<file path="config.mk">
export PLATFORM = asap7
export DESIGN_NAME = serial_addsub_word
export DESIGN_NICKNAME = d
export VERILOG_FILES = /design/src/rtl/serial_addsub_word.sv
export SDC_FILE = /design/constraint.sdc
export NUM_CORES = 1
export LEC_CHECK = 0
export BUFFER_PORTS_ARGS = -buffer_cell BUFx2_ASAP7_75t_R
export CAP_MARGIN = 5
export CORE_ASPECT_RATIO = 1.1
export CORE_MARGIN = 1
export CORE_UTILIZATION = 45
export CORNER = TC
export DETAILED_ROUTE_END_ITERATION = 10
export PLACE_DENSITY_LB_ADDON = 0.3
export SLEW_MARGIN = 20
export SYNTH_ARGS = -nofsm -noshare
export SYNTH_HDL_FRONTEND = slang
export SYNTH_SLANG_ARGS = --single-unit
</file>
<file path="constraint.sdc">
# times in ps, capacitances in fF
create_clock -name clk -period 250 [get_ports clk]
set_input_delay 62.5 -clock clk [delete_from_list [all_inputs] [get_ports clk]]
set_output_delay 62.5 -clock clk [all_outputs]
set_load 0.5 [all_outputs]
</file>
<file path="src/rtl/serial_addsub_word.sv">
// serial_addsub_word: adds or subtracts two WIDTH-bit words streamed LSB-first,
// DIGIT bits per accepted beat, with word framing, input stalls and per-word
// carry/overflow flags.
//
// Optional feature: define SERIAL_ADDSUB_PARALLEL_OUT_EN to add the sum_word
// output, which collects the whole result word in parallel.
//
// Ports:
//   clk        in   system clock, rising edge
//   rst        in   asynchronous active-low reset
//   start      in   begin a new word (also aborts a word in progress); sub sampled with it
//   sub        in   0 = A+B, 1 = A-B
//   in_valid   in   a/b carry a valid digit this cycle
//   a, b       in   operand digits [DIGIT-1:0], LSB-first
//   busy       out  high while a word is in progress or completing
//   out_valid  out  s holds a fresh result digit
//   s          out  registered result digit [DIGIT-1:0]
//   done       out  one-cycle pulse alongside the final digit
//   cout       out  final carry of the last word (subtract: 1 = no borrow)
//   ovf        out  two's-complement overflow of the last word
//   sum_word   out  [WIDTH-1:0] assembled result (SERIAL_ADDSUB_PARALLEL_OUT_EN only)
module serial_addsub_word #(
    parameter int WIDTH = 8,
    parameter int DIGIT = 1
) (
    input  logic             clk,
    input  logic             rst,
    input  logic             start,
    input  logic             sub,
    input  logic             in_valid,
    input  logic [DIGIT-1:0] a,
    input  logic [DIGIT-1:0] b,
    output logic             busy,
    output logic             out_valid,
    output logic [DIGIT-1:0] s,
    output logic             done,
    output logic             cout,
    output logic             ovf
`ifdef SERIAL_ADDSUB_PARALLEL_OUT_EN
    ,
    output logic [WIDTH-1:0] sum_word
`endif
);

    localparam int NDIG = WIDTH / DIGIT;
    localparam int CW   = (NDIG > 1) ? $clog2(NDIG) : 1;
    localparam logic [CW-1:0] LAST = CW'(NDIG - 1);

    generate
        if (DIGIT < 1 || DIGIT > WIDTH || (WIDTH % DIGIT) != 0) begin : g_bad_param
            $error("serial_addsub_word: WIDTH must be a positive multiple of DIGIT");
        end
    endgenerate

    typedef enum logic [1:0] {S_IDLE, S_RUN, S_DONE} state_t;

    state_t           r_state, w_next;
    logic             r_carry, r_mode, r_out_valid, r_cout, r_ovf;
    logic [CW-1:0]    r_cnt;
    logic [DIGIT-1:0] r_s;
    logic [DIGIT-1:0] w_bop;
    logic [DIGIT:0]   w_sum;
    logic             w_cmsb;
    logic             w_accept;
    logic             w_last;

    // Subtract is A + ~B + 1; the +1 comes from the carry preset on start.
    assign w_bop    = r_mode ? ~b : b;
    assign w_sum    = {1'b0, a} + {1'b0, w_bop} + {{DIGIT{1'b0}}, r_carry};
    // Carry into the digit MSB, recovered from the MSB sum bit.
    assign w_cmsb   = a[DIGIT-1] ^ w_bop[DIGIT-1] ^ w_sum[DIGIT-1];
    // start wins over in_valid in RUN: the beat belongs to the aborted word.
    assign w_accept = (r_state == S_RUN) && !start && in_valid;
    assign w_last   = (r_cnt == LAST);

    always_ff @(posedge clk or negedge rst) begin
        if (!rst) r_state <= S_IDLE;
        else      r_state <= w_next;
    end

    always_comb begin
        w_next = r_state;
        busy   = 1'b0;
        done   = 1'b0;
        case (r_state)
            S_IDLE: begin
                if (start) w_next = S_RUN;
            end
            S_RUN: begin
                busy = 1'b1;
                if (!start && in_valid && w_last) w_next = S_DONE;
            end
            S_DONE: begin
                busy   = 1'b1;
                done   = 1'b1;
                w_next = start ? S_RUN : S_IDLE;
            end
            default: w_next = S_IDLE;
        endcase
    end

    always_ff @(posedge clk or negedge rst) begin
        if (!rst) begin
            r_carry     <= 1'b0;
            r_mode      <= 1'b0;
            r_cnt       <= '0;
            r_s         <= '0;
            r_out_valid <= 1'b0;
            r_cout      <= 1'b0;
            r_ovf       <= 1'b0;
        end else begin
            r_out_valid <= 1'b0;
            if (start) begin
                r_carry <= sub;
                r_mode  <= sub;
                r_cnt   <= '0;
            end else if (w_accept) begin
                r_s         <= w_sum[DIGIT-1:0];
                r_carry     <= w_sum[DIGIT];
                r_out_valid <= 1'b1;
                r_cnt       <= w_last ? '0 : r_cnt + 1'b1;
                if (w_last) begin
                    r_cout <= w_sum[DIGIT];
                    r_ovf  <= w_cmsb ^ w_sum[DIGIT];
                end
            end
        end
    end

    assign out_valid = r_out_valid;
    assign s         = r_s;
    assign cout      = r_cout;
    assign ovf       = r_ovf;

`ifdef SERIAL_ADDSUB_PARALLEL_OUT_EN
    logic [WIDTH-1:0] r_sum;

    always_ff @(posedge clk or negedge rst) begin
        if (!rst)          r_sum <= '0;
        else if (start)    r_sum <= '0;
        else if (w_accept) r_sum[r_cnt*DIGIT +: DIGIT] <= w_sum[DIGIT-1:0];
    end

    assign sum_word = r_sum;
`endif

endmodule

</file>
-- After elaboration in Yosys (flattened, before gate mapping)
Cells that the tools add are included.
- register bits after elaboration: 11
- input port bits: 7
- output and inout port bits: 6
- logic and storage cells: 46
- mux-type cells: 14
- bitwise gates (word level): 5
- equality and inequality tests: 5
- add/subtract/negate cells: 3
- reduce and logical (&&, ||, !) cells: 11
- operators by type and width (cell ; number):
    2-to-1 mux 3 bit ; 3
    2-to-1 mux 1 bit ; 8
    case mux 2 bit (3 select lines) ; 1
    logical AND 1 bit ; 4
    2-to-1 mux 2 bit ; 2
    AND reduction 2 bit ; 2
    adder 3 x 1 -> 3 bit, second input constant ; 1
    == test 3 bit, second input constant ; 1
    AND reduction 3 bit ; 1
    bitwise XOR 1 bit ; 3
    adder 1 x 1 -> 2 bit ; 1
    adder 2 x 1 -> 2 bit ; 1
    == test 2 x 1 -> 1 bit, second input constant ; 1
    == test 2 bit, second input constant ; 1
    zero test 2 bit ; 1
    inequality test 2 x 1 -> 1 bit, second input constant ; 1
    inequality test 2 bit, second input constant ; 1
    NOT 1 bit ; 2
    nonzero test 2 bit ; 1
    OR reduction 2 bit ; 1
    zero test 1 bit ; 1

-- Depth between registers and ports, before layout
Gate-level depths: netlist of the first run.
- depth after elaboration: 6
- gate-level depth with buffers: 5

-- Worst setup path after synthesis of the first run
OpenSTA, ideal clock, no wires.
- kind: reg-to-reg
- start point: reg r_cnt[1]
- end point: reg r_cout, in the netlist cout
- period minus slack after synthesis: 213.8 ps
- data arrival time: 205.5 ps
- data required time: 241.7 ps
- stages on the path, launching flop included: 5
- slack: 36.2 ps
- path through: DFFASRHQNx1 OR3x1 OR5x1 OR2x2 OA21x2
- word-level cells in the longest chain between the ends: 2
- ends and longest elaborated chain (item ; line ; source):
    start: declaration ; 59 ; logic [CW-1:0] r_cnt;
    start signal: assignment ; 121 ; r_cnt <= w_last ? '0 : r_cnt + 1'b1;
    == test 3 bit ; 74 ; assign w_last = (r_cnt == LAST);
    AND reduction 3 bit (no source line) ; n/a ;
    end signal: assignment ; 123 ; r_cout <= w_sum[DIGIT];
    end: declaration ; 58 ; logic r_carry, r_mode, r_out_valid, r_cout, r_ovf;
No other way between the ends.
A chain may end at the register's enable or synchronous reset.

-- Worst setup path in the final report of the first run
- start point: reg r_state[0]
- end point: out busy
- word-level cells in the longest chain between the ends: 3
- elaborated cells between the ends (all ways): 4
- ends and longest elaborated chain (item ; line ; source):
    start: declaration ; 57 ; state_t r_state, w_next;
    start signal: assignment ; 78 ; else r_state <= w_next;
    == test 2 x 1 -> 1 bit or == test 2 bit (tied branches) ; 85 ; case (r_state)
    OR reduction 2 bit (no source line) (*) ; n/a ;
    2-to-1 mux 1 bit (*) ; 85 ;
    end: declaration ; 33 ; output logic busy,
Mark *: on every way between the ends. The rest lies on a longest branch, timed or not.

==> results of run 1 <==
-- how the worst min path moves through the flow --
| stage | cells after the start | startpoint | end | slack (ps) |
|---|---|---|---|---|
| after global routing | 1 | rst | s | 19 |
| after global placement | 1 | rst | s | 67 |
| after floorplan | 0 | rst | cout | 41 |
| final | 1 | rst | s | 19 |
| after detailed placement | 1 | rst | s | 67 |
| after CTS | 1 | rst | r_carry | 20 |
-- power breakdown --
part | total [mW] | switching [mW] | internal (mW)
registers | 0.0437 | 0.00181 | 0.0419
clock network | 0.0331 | 0.0169 | 0.0162
logic | 0.0244 | 0.0119 | 0.0125
-- area by class of cell --
cell class	count	area share [%]
multi-input combinational	30	30.0
tap	32	8.52
sequential	11	38.1
inverter	12	5.19
tie	11	4.39
timing repair buffer	16	11.2
clock buffer	4	2.66
-- state kept, by name, indices dropped and copies added (netlist names) --
signal     flops
cout           1
r_state        2
r_carry        1
r_cnt          3
out_valid      1
ovf            1
r_mode         1
s              1
-- cells by family after synthesis --
group	count (synthesis)	share of synthesized area, %
xor+xnor	4	7.87
simple gates	14	16.3
compound gates	11	13.6
flops	11	51.2
buf+inv	13	8.05
fa+ha+maj	1	2.50
other cells	1	0.537
-- through the flow --
| stage | power [mW] | hold slack, ps | util (%) | setup slack, ps | area, um^2 |
|---|---|---|---|---|---|
| 2_1_floorplan | 0.0613 | 41.3 | - | 36.2 | 8.59 |
| 3_3_place_gp | 0.0690 | 66.7 | 61.7 | 23.4 | 10.7 |
| 3_5_place_dp | 0.0693 | 67.1 | 61.7 | 20.8 | 10.7 |
| 4_1_cts | 0.102 | 19.7 | 63.4 | 6.79 | 10.9 |
| 5_1_grt | 0.105 | 18.9 | 63.4 | 2.17 | 10.9 |
| 6_report | 0.101 | 18.8 | 63.4 | 7.55 | 10.9 |
-- synthesized netlist by cell type, types with 2 or more instances --
cell	count	area (um^2)
DFFASRHQNx1	11	4.17
INVx1	10	0.437
OA21x2	5	0.510
AO21x1	4	0.350
AND2x2	3	0.262
XOR2x2	3	0.481
NOR2x1	2	0.175
OR2x2	2	0.175
OR5x1	2	0.233
-- critical path: stages, from the launching register on --
cell and delay, ps:
DFFASRHQNx1 63, BUFx3 27, XOR2x2 33, BUFx2 17
-- metal layers --
metal | GRT usage (%) | wire [um] | up-vias
M7 | 0 | 0 | -
M6 | 0 | 0 | 0
M5 | 2.32 | 4 | 0
M4 | 2.56 | 16 | 6
M3 | 9.21 | 59 | 41
M2 | 9.88 | 47 | 296
M1 | - | - | 219
==> results.json, run 1 <==
{
  "cts_tree": "done",
  "cts-hold-fix-buffers": 0,
  "cts.sinks": 11,
  "drt_iter0_drc": 1,
  "setup_viol": 0,
  "cts_max_path_buffers": 2,
  "regArea_um2": 4.17,
  "endpoint_kind": "output port",
  "clock.fmax_mhz": 4120,
  "tns_ps": 0,
  "reg2reg_depth": 5,
  "leakagePower_nw": 7.53,
  "grt_pass1_vias": 571,
  "syn_to_final_growth_pct": 34.4,
  "slew-limit-headroom_pct": 78.2,
  "synth_ff_type": "DFFASRHQNx1",
  "hpwlAfterDp_um": 103,
  "vias": 562,
  "fp.coreArea_um2": 17.3,
  "fillers": 97,
  "critical_path.max_fanout": 5,
  "start_util_pct": 47.2,
  "drc": 0,
  "synthArstFlopShare_pct": 100,
  "r2r_start": "r_mode",
  "crit_path_start": "r_state[0]",
  "die_area_um2": 39.1,
  "numCtsBuffers": 3,
  "crit_arrival_ps": 180,
  "io_buffers": 12,
  "io_pins": 13,
  "fin_skew_ps": 2.48,
  "die_h_um": 6.46,
  "final_common_cell": "BUFx2",
  "cts_setup_buffers": 0,
  "clk_latency_ps": 39,
  "seq_area_frac_synth_pct": 51.2,
  "startpoint_type": "flip-flop",
  "grt_use_total_pct": 4.84,
  "nNetsFinal": 93,
  "tightest_slew_ps": 69.6,
  "grt_max_degree": 12,
  "clk_pin_slew_ps": 20,
  "chipWidth_um": 6.06,
  "ant_nets": 0,
  "critical_path_class": "reg2out",
  "gp_congestion": 0.474,
  "status": "complete, no violations",
  "syn_avg_cell_area_um2": 0.148,
  "synth_cell_types": 22,
  "grt_overflow": 0,
  "fin_crit_sh_pct": 97.0,
  "cts_resized": 0,
  "slew_violations": 0,
  "multi_input_area_um2": 3.28,
  "cts_root_buf": "BUFx2",
  "routed_wl_um": 128,
  "netlist_area_um2": 8.15,
  "layout.cells.non_filler": 116,
  "drive_gt1_share_pct": 44.0,
  "cp-endpoint": "busy",
  "wl_per_cell_um": 1.10,
  "h-tree-depth": 1,
  "vias_per_cell": 4.84,
  "cp.required_ps": 188,
  "timing.final.crit_period_ps": 242,
  "dp.cells": 112,
  "num_rows": 16,
  "dr.pass1.iters": 3,
  "rsz0062_at_grt": "no",
  "yosys_warnings": 1,
  "vdd_drop_max_mv": 2.03,
  "finalHoldViolCount": 0,
  "cap_violations": 0,
  "grt_pass1_wl_um": 235,
  "layout_common_cells": "16 x BUFx2, 11 x DFFASRHQNx1, 11 x TIEHIx1",
  "hold_class": "in2async",
  "p_per_area_nw_per_um2": 9240,
  "antenna_cells": 0,
  "synth_seq_cells": 11,
  "rr_endpoint": "ovf",
  "r2r_slack_ps": 26,
  "syn_inst": 55
}
No activity file was read; power rests on OpenSTA's default activity.
==> run 2, diff against run 1 <==
--- a/config.mk
+++ b/config.mk
@@ -5,6 +5,7 @@
 export SDC_FILE = /design/constraint.sdc
 export NUM_CORES = 1
 export LEC_CHECK = 0
+export ABC_AREA = 0
 export BUFFER_PORTS_ARGS = -buffer_cell BUFx2_ASAP7_75t_R
 export CAP_MARGIN = 5
 export CORE_ASPECT_RATIO = 1.1
==> constraint.sdc (replaced) <==
# times in ps, capacitances in fF
create_clock -name clk -period 230 [get_ports clk]
set_input_delay 57.5 -clock clk [delete_from_list [all_inputs] [get_ports clk]]
set_output_delay 57.5 -clock clk [all_outputs]
set_load 5 [all_outputs]
==> run 2 against run 1 <==
The flow now finishes with violations (negative setup slack). Die area unchanged. Total power up 30%. Cell count up 6.0%. Cell area grew 8.9%. Global-route usage increased by 0.40 points. Setup slack worse by 13 ps. Wire length increased by 16%. Critical path depth stayed put. Register-to-register slack worse by 26 ps. Core utilization grew 5.7 points. Clock-buffer cell count unchanged. Critical path type unchanged. Largest cell class unchanged.
==> results.json, run 2 (same netlist as run 1, synthesis figures left out) <==
{
  "status": "complete, but fails checks",
  "violations": "negative setup slack",
  "ant_nets": 0,
  "grt_use_total_pct": 5.24,
  "fillers": 98,
  "vias_per_cell": 4.88,
  "holdWs_ps": 12.6,
  "cts_max_path_buffers": 2,
  "switching_power_uw": 39.0,
  "fin_skew_ps": 3.43,
  "grt_pass1_wl_um": 252,
  "max_stage_delay_ps": 71,
  "io_pins": 13,
  "comb_power_share_pct": 24.9,
  "drt_iter0_drc": 19,
  "finalHoldViolCount": 0,
  "cts_tree": "done",
  "chipWidth_um": 6.06,
  "dr.pass1.iters": 2,
  "grt_overflow": 0,
  "regMostFlops": "r_cnt",
  "crit_arrival_ps": 178,
  "antenna_cells": 0,
  "clockPowerShare_pct": 38.9,
  "cts.sinks": 11,
  "num_rows": 16,
  "hpwlAfterDp_um": 112,
  "critPathSlowestCell": "DFFASRHQNx1",
  "cts_root_buf": "BUFx2",
  "syn_to_final_growth_pct": 46.3,
  "start_util_pct": 47.2,
  "setup_viol": 3,
  "h-tree-depth": 1,
  "crit_chain": "INVx1, AND2x4, BUFx6f",
  "layout_common_cells": "13 x BUFx2, 11 x DFFASRHQNx1, 11 x TIEHIx1, 11 x BUFx3, 9 x INVx1",
  "fin_crit_sh_pct": 102,
  "grt-busiest-layer": "M3",
  "final_core_util_pct": 69.1,
  "routed_wl_um": 148,
  "numCtsBuffers": 3,
  "grt_max_degree": 12,
  "nNetsFinal": 100,
  "drive_gt1_share_pct": 50.5,
  "layout.cells.non_filler": 123,
  "slew-limit-headroom_pct": 83.9,
  "gr-usage-m3_pct": 10.5,
  "dp_worst_setup_slack_ps": 6.46,
  "clk_pin_slew_ps": 23,
  "use_m4_pct": 2.34,
  "tightest_slew_ps": 51.4,
  "grt_pass1_vias": 598,
  "p_seq_share_pct": 36.1,
  "die_h_um": 6.46,
  "final_common_cell": "BUFx2",
  "grtUsagem2_pct": 10.3,
  "reg.largest.list": "r_cnt (3), r_state (2)",
  "gp_congestion": 0.479,
  "drc": 0,
  "leakagePower_nw": 9.62,
  "worst_slack_ps": -5.55,
  "slew_violations": 0,
  "vias": 600,
  "wl_per_cell_um": 1.20,
  "internal-power_uw": 92.2,
  "clk_latency_ps": 41,
  "die_area_um2": 39.1,
  "rsz0062_at_grt": "yes",
  "p_per_area_nw_per_um2": 11000,
  "vdd_drop_max_mv": 3.44,
  "startpoint_type": "flip-flop",
  "dp.cells": 113,
  "critical_path.max_fanout": 3,
  "cp.required_ps": 173,
  "critical_path_class": "reg2out",
  "fp.coreArea_um2": 17.3,
  "largest_register_ffs": 3,
  "cap_violations": 0,
  "timing.final.crit_period_ps": 236,
  "endpoint_kind": "output port",
  "p_sw_share_pct": 29.7,
  "clock.fmax_mhz": 4250,
  "hold_class": "in2async",
  "io_buffers": 12
}
[run 2: changes by cell type in the layout (fill, tap and decap cells not counted)]
cell,delta
BUFx3,+7
AND2x2,-1
INVx1,-1
AND2x4,+1
BUFx10,+1
AND4x1,-1
BUFx6f,+2
BUFx2,-3
AND4x2,+1
INVx2,+1
[run 2: worst max-delay path, delay by kind of cell (launching register included)]
family                 cells  cell delay (ps)
and+or+nand+nor            1               23
buffers and inverters      2               43
DFF                        1               71
[run 2: final cells by class]
type,count,area (um^2),area share [%]
clock buffer,4,0.423,3.55
inverter,12,0.583,4.89
multi-input combinational,30,3.35,28.1
sequential,11,4.17,35.0
tap,32,0.933,7.82
tie,11,0.481,4.03
timing repair buffer,23,1.98,16.6
[run 2: metal layers]
metal  routed length [um]  part of all wire, %
M2                     42                   28
M3                     81                   55
M4                     18                   12
M5                      5                  3.4
M6                      0                    0
M7                      0                    0
[run 2: repair_timing]
item	CTS	global route
setup buffers	3	3
resized for setup	8	1
hold buffers	0	0
setup endpoints to repair	2	5
pin swaps	1	2
[run 2: power groups by stage]
stage	logic (mW)	registers, mW	clock network, mW
floorplan	0.0217	0.0490	0
global route	0.0347	0.0476	0.0538
finish	0.0327	0.0474	0.0511
global placement	0.0308	0.0486	0
detailed placement	0.0310	0.0487	0
CTS	0.0313	0.0475	0.0517
[run 2: final timing paths]
check,from,cells after the start,slack (ps),endpoint
max,r_state[1],3,-6,done
min,rst,1,13,s
max reg2reg,r_state[0],5,-0.4,r_cnt[2]
min reg2reg,s,2,72,s
max in group asynchronous,rst,1,198,r_cnt[2]
min in group clk,sub,2,38,r_mode
[run 2: metrics by stage]
step / TNS, ps / power (mW) / cell area (um^2)
6_report: -7.34 / 0.131 / 11.9
5_1_grt: -25.8 / 0.136 / 11.9
4_1_cts: -5.78 / 0.130 / 11.6
3_5_place_dp: 0 / 0.0798 / 10.7
3_3_place_gp: 0 / 0.0794 / 10.7
2_1_floorplan: 0 / 0.0707 / 8.59
==> run 3, diff against run 2 <==
--- a/config.mk
+++ b/config.mk
@@ -14,6 +14,7 @@
 export CORNER = TC
 export DETAILED_ROUTE_END_ITERATION = 10
 export PLACE_DENSITY_LB_ADDON = 0.3
+export RECOVER_POWER = 100
 export SLEW_MARGIN = 20
 export SYNTH_ARGS = -nofsm -noshare
 export SYNTH_HDL_FRONTEND = slang
==> run 3 against run 2 <==
The flow still finishes with violations (negative setup slack). Largest power group unchanged. Combinational power down 2%. Fmax down 0.14%. Worst hold slack worse by 0.17 ps. Cell area down 0.49%. Die area unchanged. Sequential share of layout area up 0.17 points. Wire length unchanged. Highest routed layer unchanged. Flip-flop and latch count unchanged.
==> results.json, run 3 (same netlist as run 1, synthesis figures left out) <==
{
  "switching_power_uw": 39.2,
  "dr.pass1.iters": 2,
  "grt_max_degree": 12,
  "grt_pass1_vias": 598,
  "finalHoldViolCount": 0,
  "slew_violations": 0,
  "ant_nets": 0,
  "crit_chain": "INVx1, AND2x4, BUFx6f",
  "die_h_um": 6.46,
  "dpl-instance-area_um2": 10.7,
  "worst_slack_ps": -5.89,
  "hold_class": "in2async",
  "clk_latency_ps": 41,
  "vdd_drop_max_mv": 3.42,
  "wl_per_cell_um": 1.20,
  "timing.final.crit_period_ps": 236,
  "fin_crit_sh_pct": 103,
  "cts_max_path_buffers": 2,
  "clk_pin_slew_ps": 23,
  "fillers": 102,
  "p_sw_share_pct": 29.9,
  "critical_path_class": "reg2out",
  "h-tree-depth": 1,
  "tightest_slew_ps": 53.6,
  "fin_area_um2": 11.9,
  "cts_tree": "done",
  "startpoint_type": "flip-flop",
  "largest_register_ffs": 3,
  "final_common_cell": "BUFx2",
  "finalPower_uw": 131,
  "slew-limit-headroom_pct": 83.3,
  "numCtsBuffers": 3,
  "violations": "negative setup slack",
  "die_area_um2": 39.1,
  "cap_violations": 0,
  "status": "complete, but fails checks",
  "grt_pass1_wl_um": 252,
  "num_rows": 16,
  "setup_viol": 3,
  "regMostFlops": "r_cnt",
  "p_seq_share_pct": 36.2,
  "drc": 0,
  "clockPowerShare_pct": 39.2,
  "cts.sinks": 11,
  "critical_path.max_fanout": 3,
  "final_core_util_pct": 68.8,
  "start_util_pct": 47.2,
  "fin_skew_ps": 3.51,
  "io_pins": 13,
  "comb_power_share_pct": 24.6,
  "cp.required_ps": 173,
  "leakagePower_nw": 9.46,
  "cts_root_buf": "BUFx2",
  "drive_gt1_share_pct": 49.5,
  "grt_overflow": 0,
  "r2r_slack_ps": -0.6,
  "wl_m3_um": 81,
  "vias": 605,
  "endpoint_kind": "output port",
  "max_stage_delay_ps": 71,
  "rsz0062_at_grt": "yes",
  "grt_use_total_pct": 5.24,
  "antenna_cells": 0,
  "critPathSlowestCell": "DFFASRHQNx1",
  "io_buffers": 12,
  "wl_m2_um": 42,
  "chipWidth_um": 6.06,
  "internal-power_uw": 91.6,
  "fp.coreArea_um2": 17.3,
  "gp_congestion": 0.479,
  "tns_ps": -8.12,
  "clock.fmax_mhz": 4240,
  "holdWs_ps": 12.5,
  "wl_m4_um": 19,
  "nNetsFinal": 100,
  "crit_arrival_ps": 178,
  "reg.largest.list": "r_cnt (3), r_state (2)",
  "hpwlAfterDp_um": 112,
  "drt_iter0_drc": 23,
  "routed_wl_um": 148,
  "layout_common_cells": "16 x BUFx2, 11 x DFFASRHQNx1, 11 x TIEHIx1",
  "syn_to_final_growth_pct": 45.6,
  "vias_per_cell": 4.92,
  "p_per_area_nw_per_um2": 11000
}
## run 3: critical path, delay by kind of cell (launching register included)
family | cells | cell delay (ps)
buf+inv | 2 | 43
simple gates | 1 | 23
flops | 1 | 71
## run 3: power groups by stage
stage / combinational (mW) / sequential, mW / clock [mW]
global placement: 0.0308 / 0.0486 / 0
global route: 0.0341 / 0.0475 / 0.0538
detailed placement: 0.0310 / 0.0487 / 0
floorplan: 0.0217 / 0.0490 / 0
CTS: 0.0313 / 0.0475 / 0.0517
finish: 0.0322 / 0.0474 / 0.0512
## run 3: cell type report
cell class | count | area (um^2) | share of cell area (%)
Inverter | 12 | 0.583 | 4.91
Tap cell | 32 | 0.933 | 7.86
Multi-Input combinational cell | 30 | 3.34 | 28.1
Timing Repair Buffer | 23 | 1.94 | 16.3
Sequential cell | 11 | 4.17 | 35.1
Clock buffer | 4 | 0.423 | 3.56
Tie cell | 11 | 0.481 | 4.05
## run 3: layer usage
layer	global-route usage, %	part of all wire [%]
M7	0	0
M3	10.5	55
M6	0	0
M4	2.34	13
M5	2.65	3.4
M2	10.3	28
## run 3: worst paths after layout
path	startpoint	depth (start not counted)	endpoint
worst max register to register	r_state[0]	5	r_cnt[2]
min in group clk	sub	2	r_mode
max in group asynchronous	rst	1	r_cnt[2]
worst min register to register	s	2	s
worst max-delay path	r_state[1]	3	done
worst min-delay path	rst	1	s
## run 3: timing repair
action                     4_1_cts  5_1_grt
hold buffers                     0        0
pin swaps                        1        2
setup buffers                    3        3
gates resized for setup          8        1
setup endpoints to repair        2        5
## run 3: stage by stage
stage / cells / setup slack [ps]
after floorplan: 65 / 16.0
after global placement: 113 / 8.34
after global routing: 123 / -11.9
after detailed placement: 113 / 6.46
final: 123 / -5.89
after CTS: 120 / -4.69
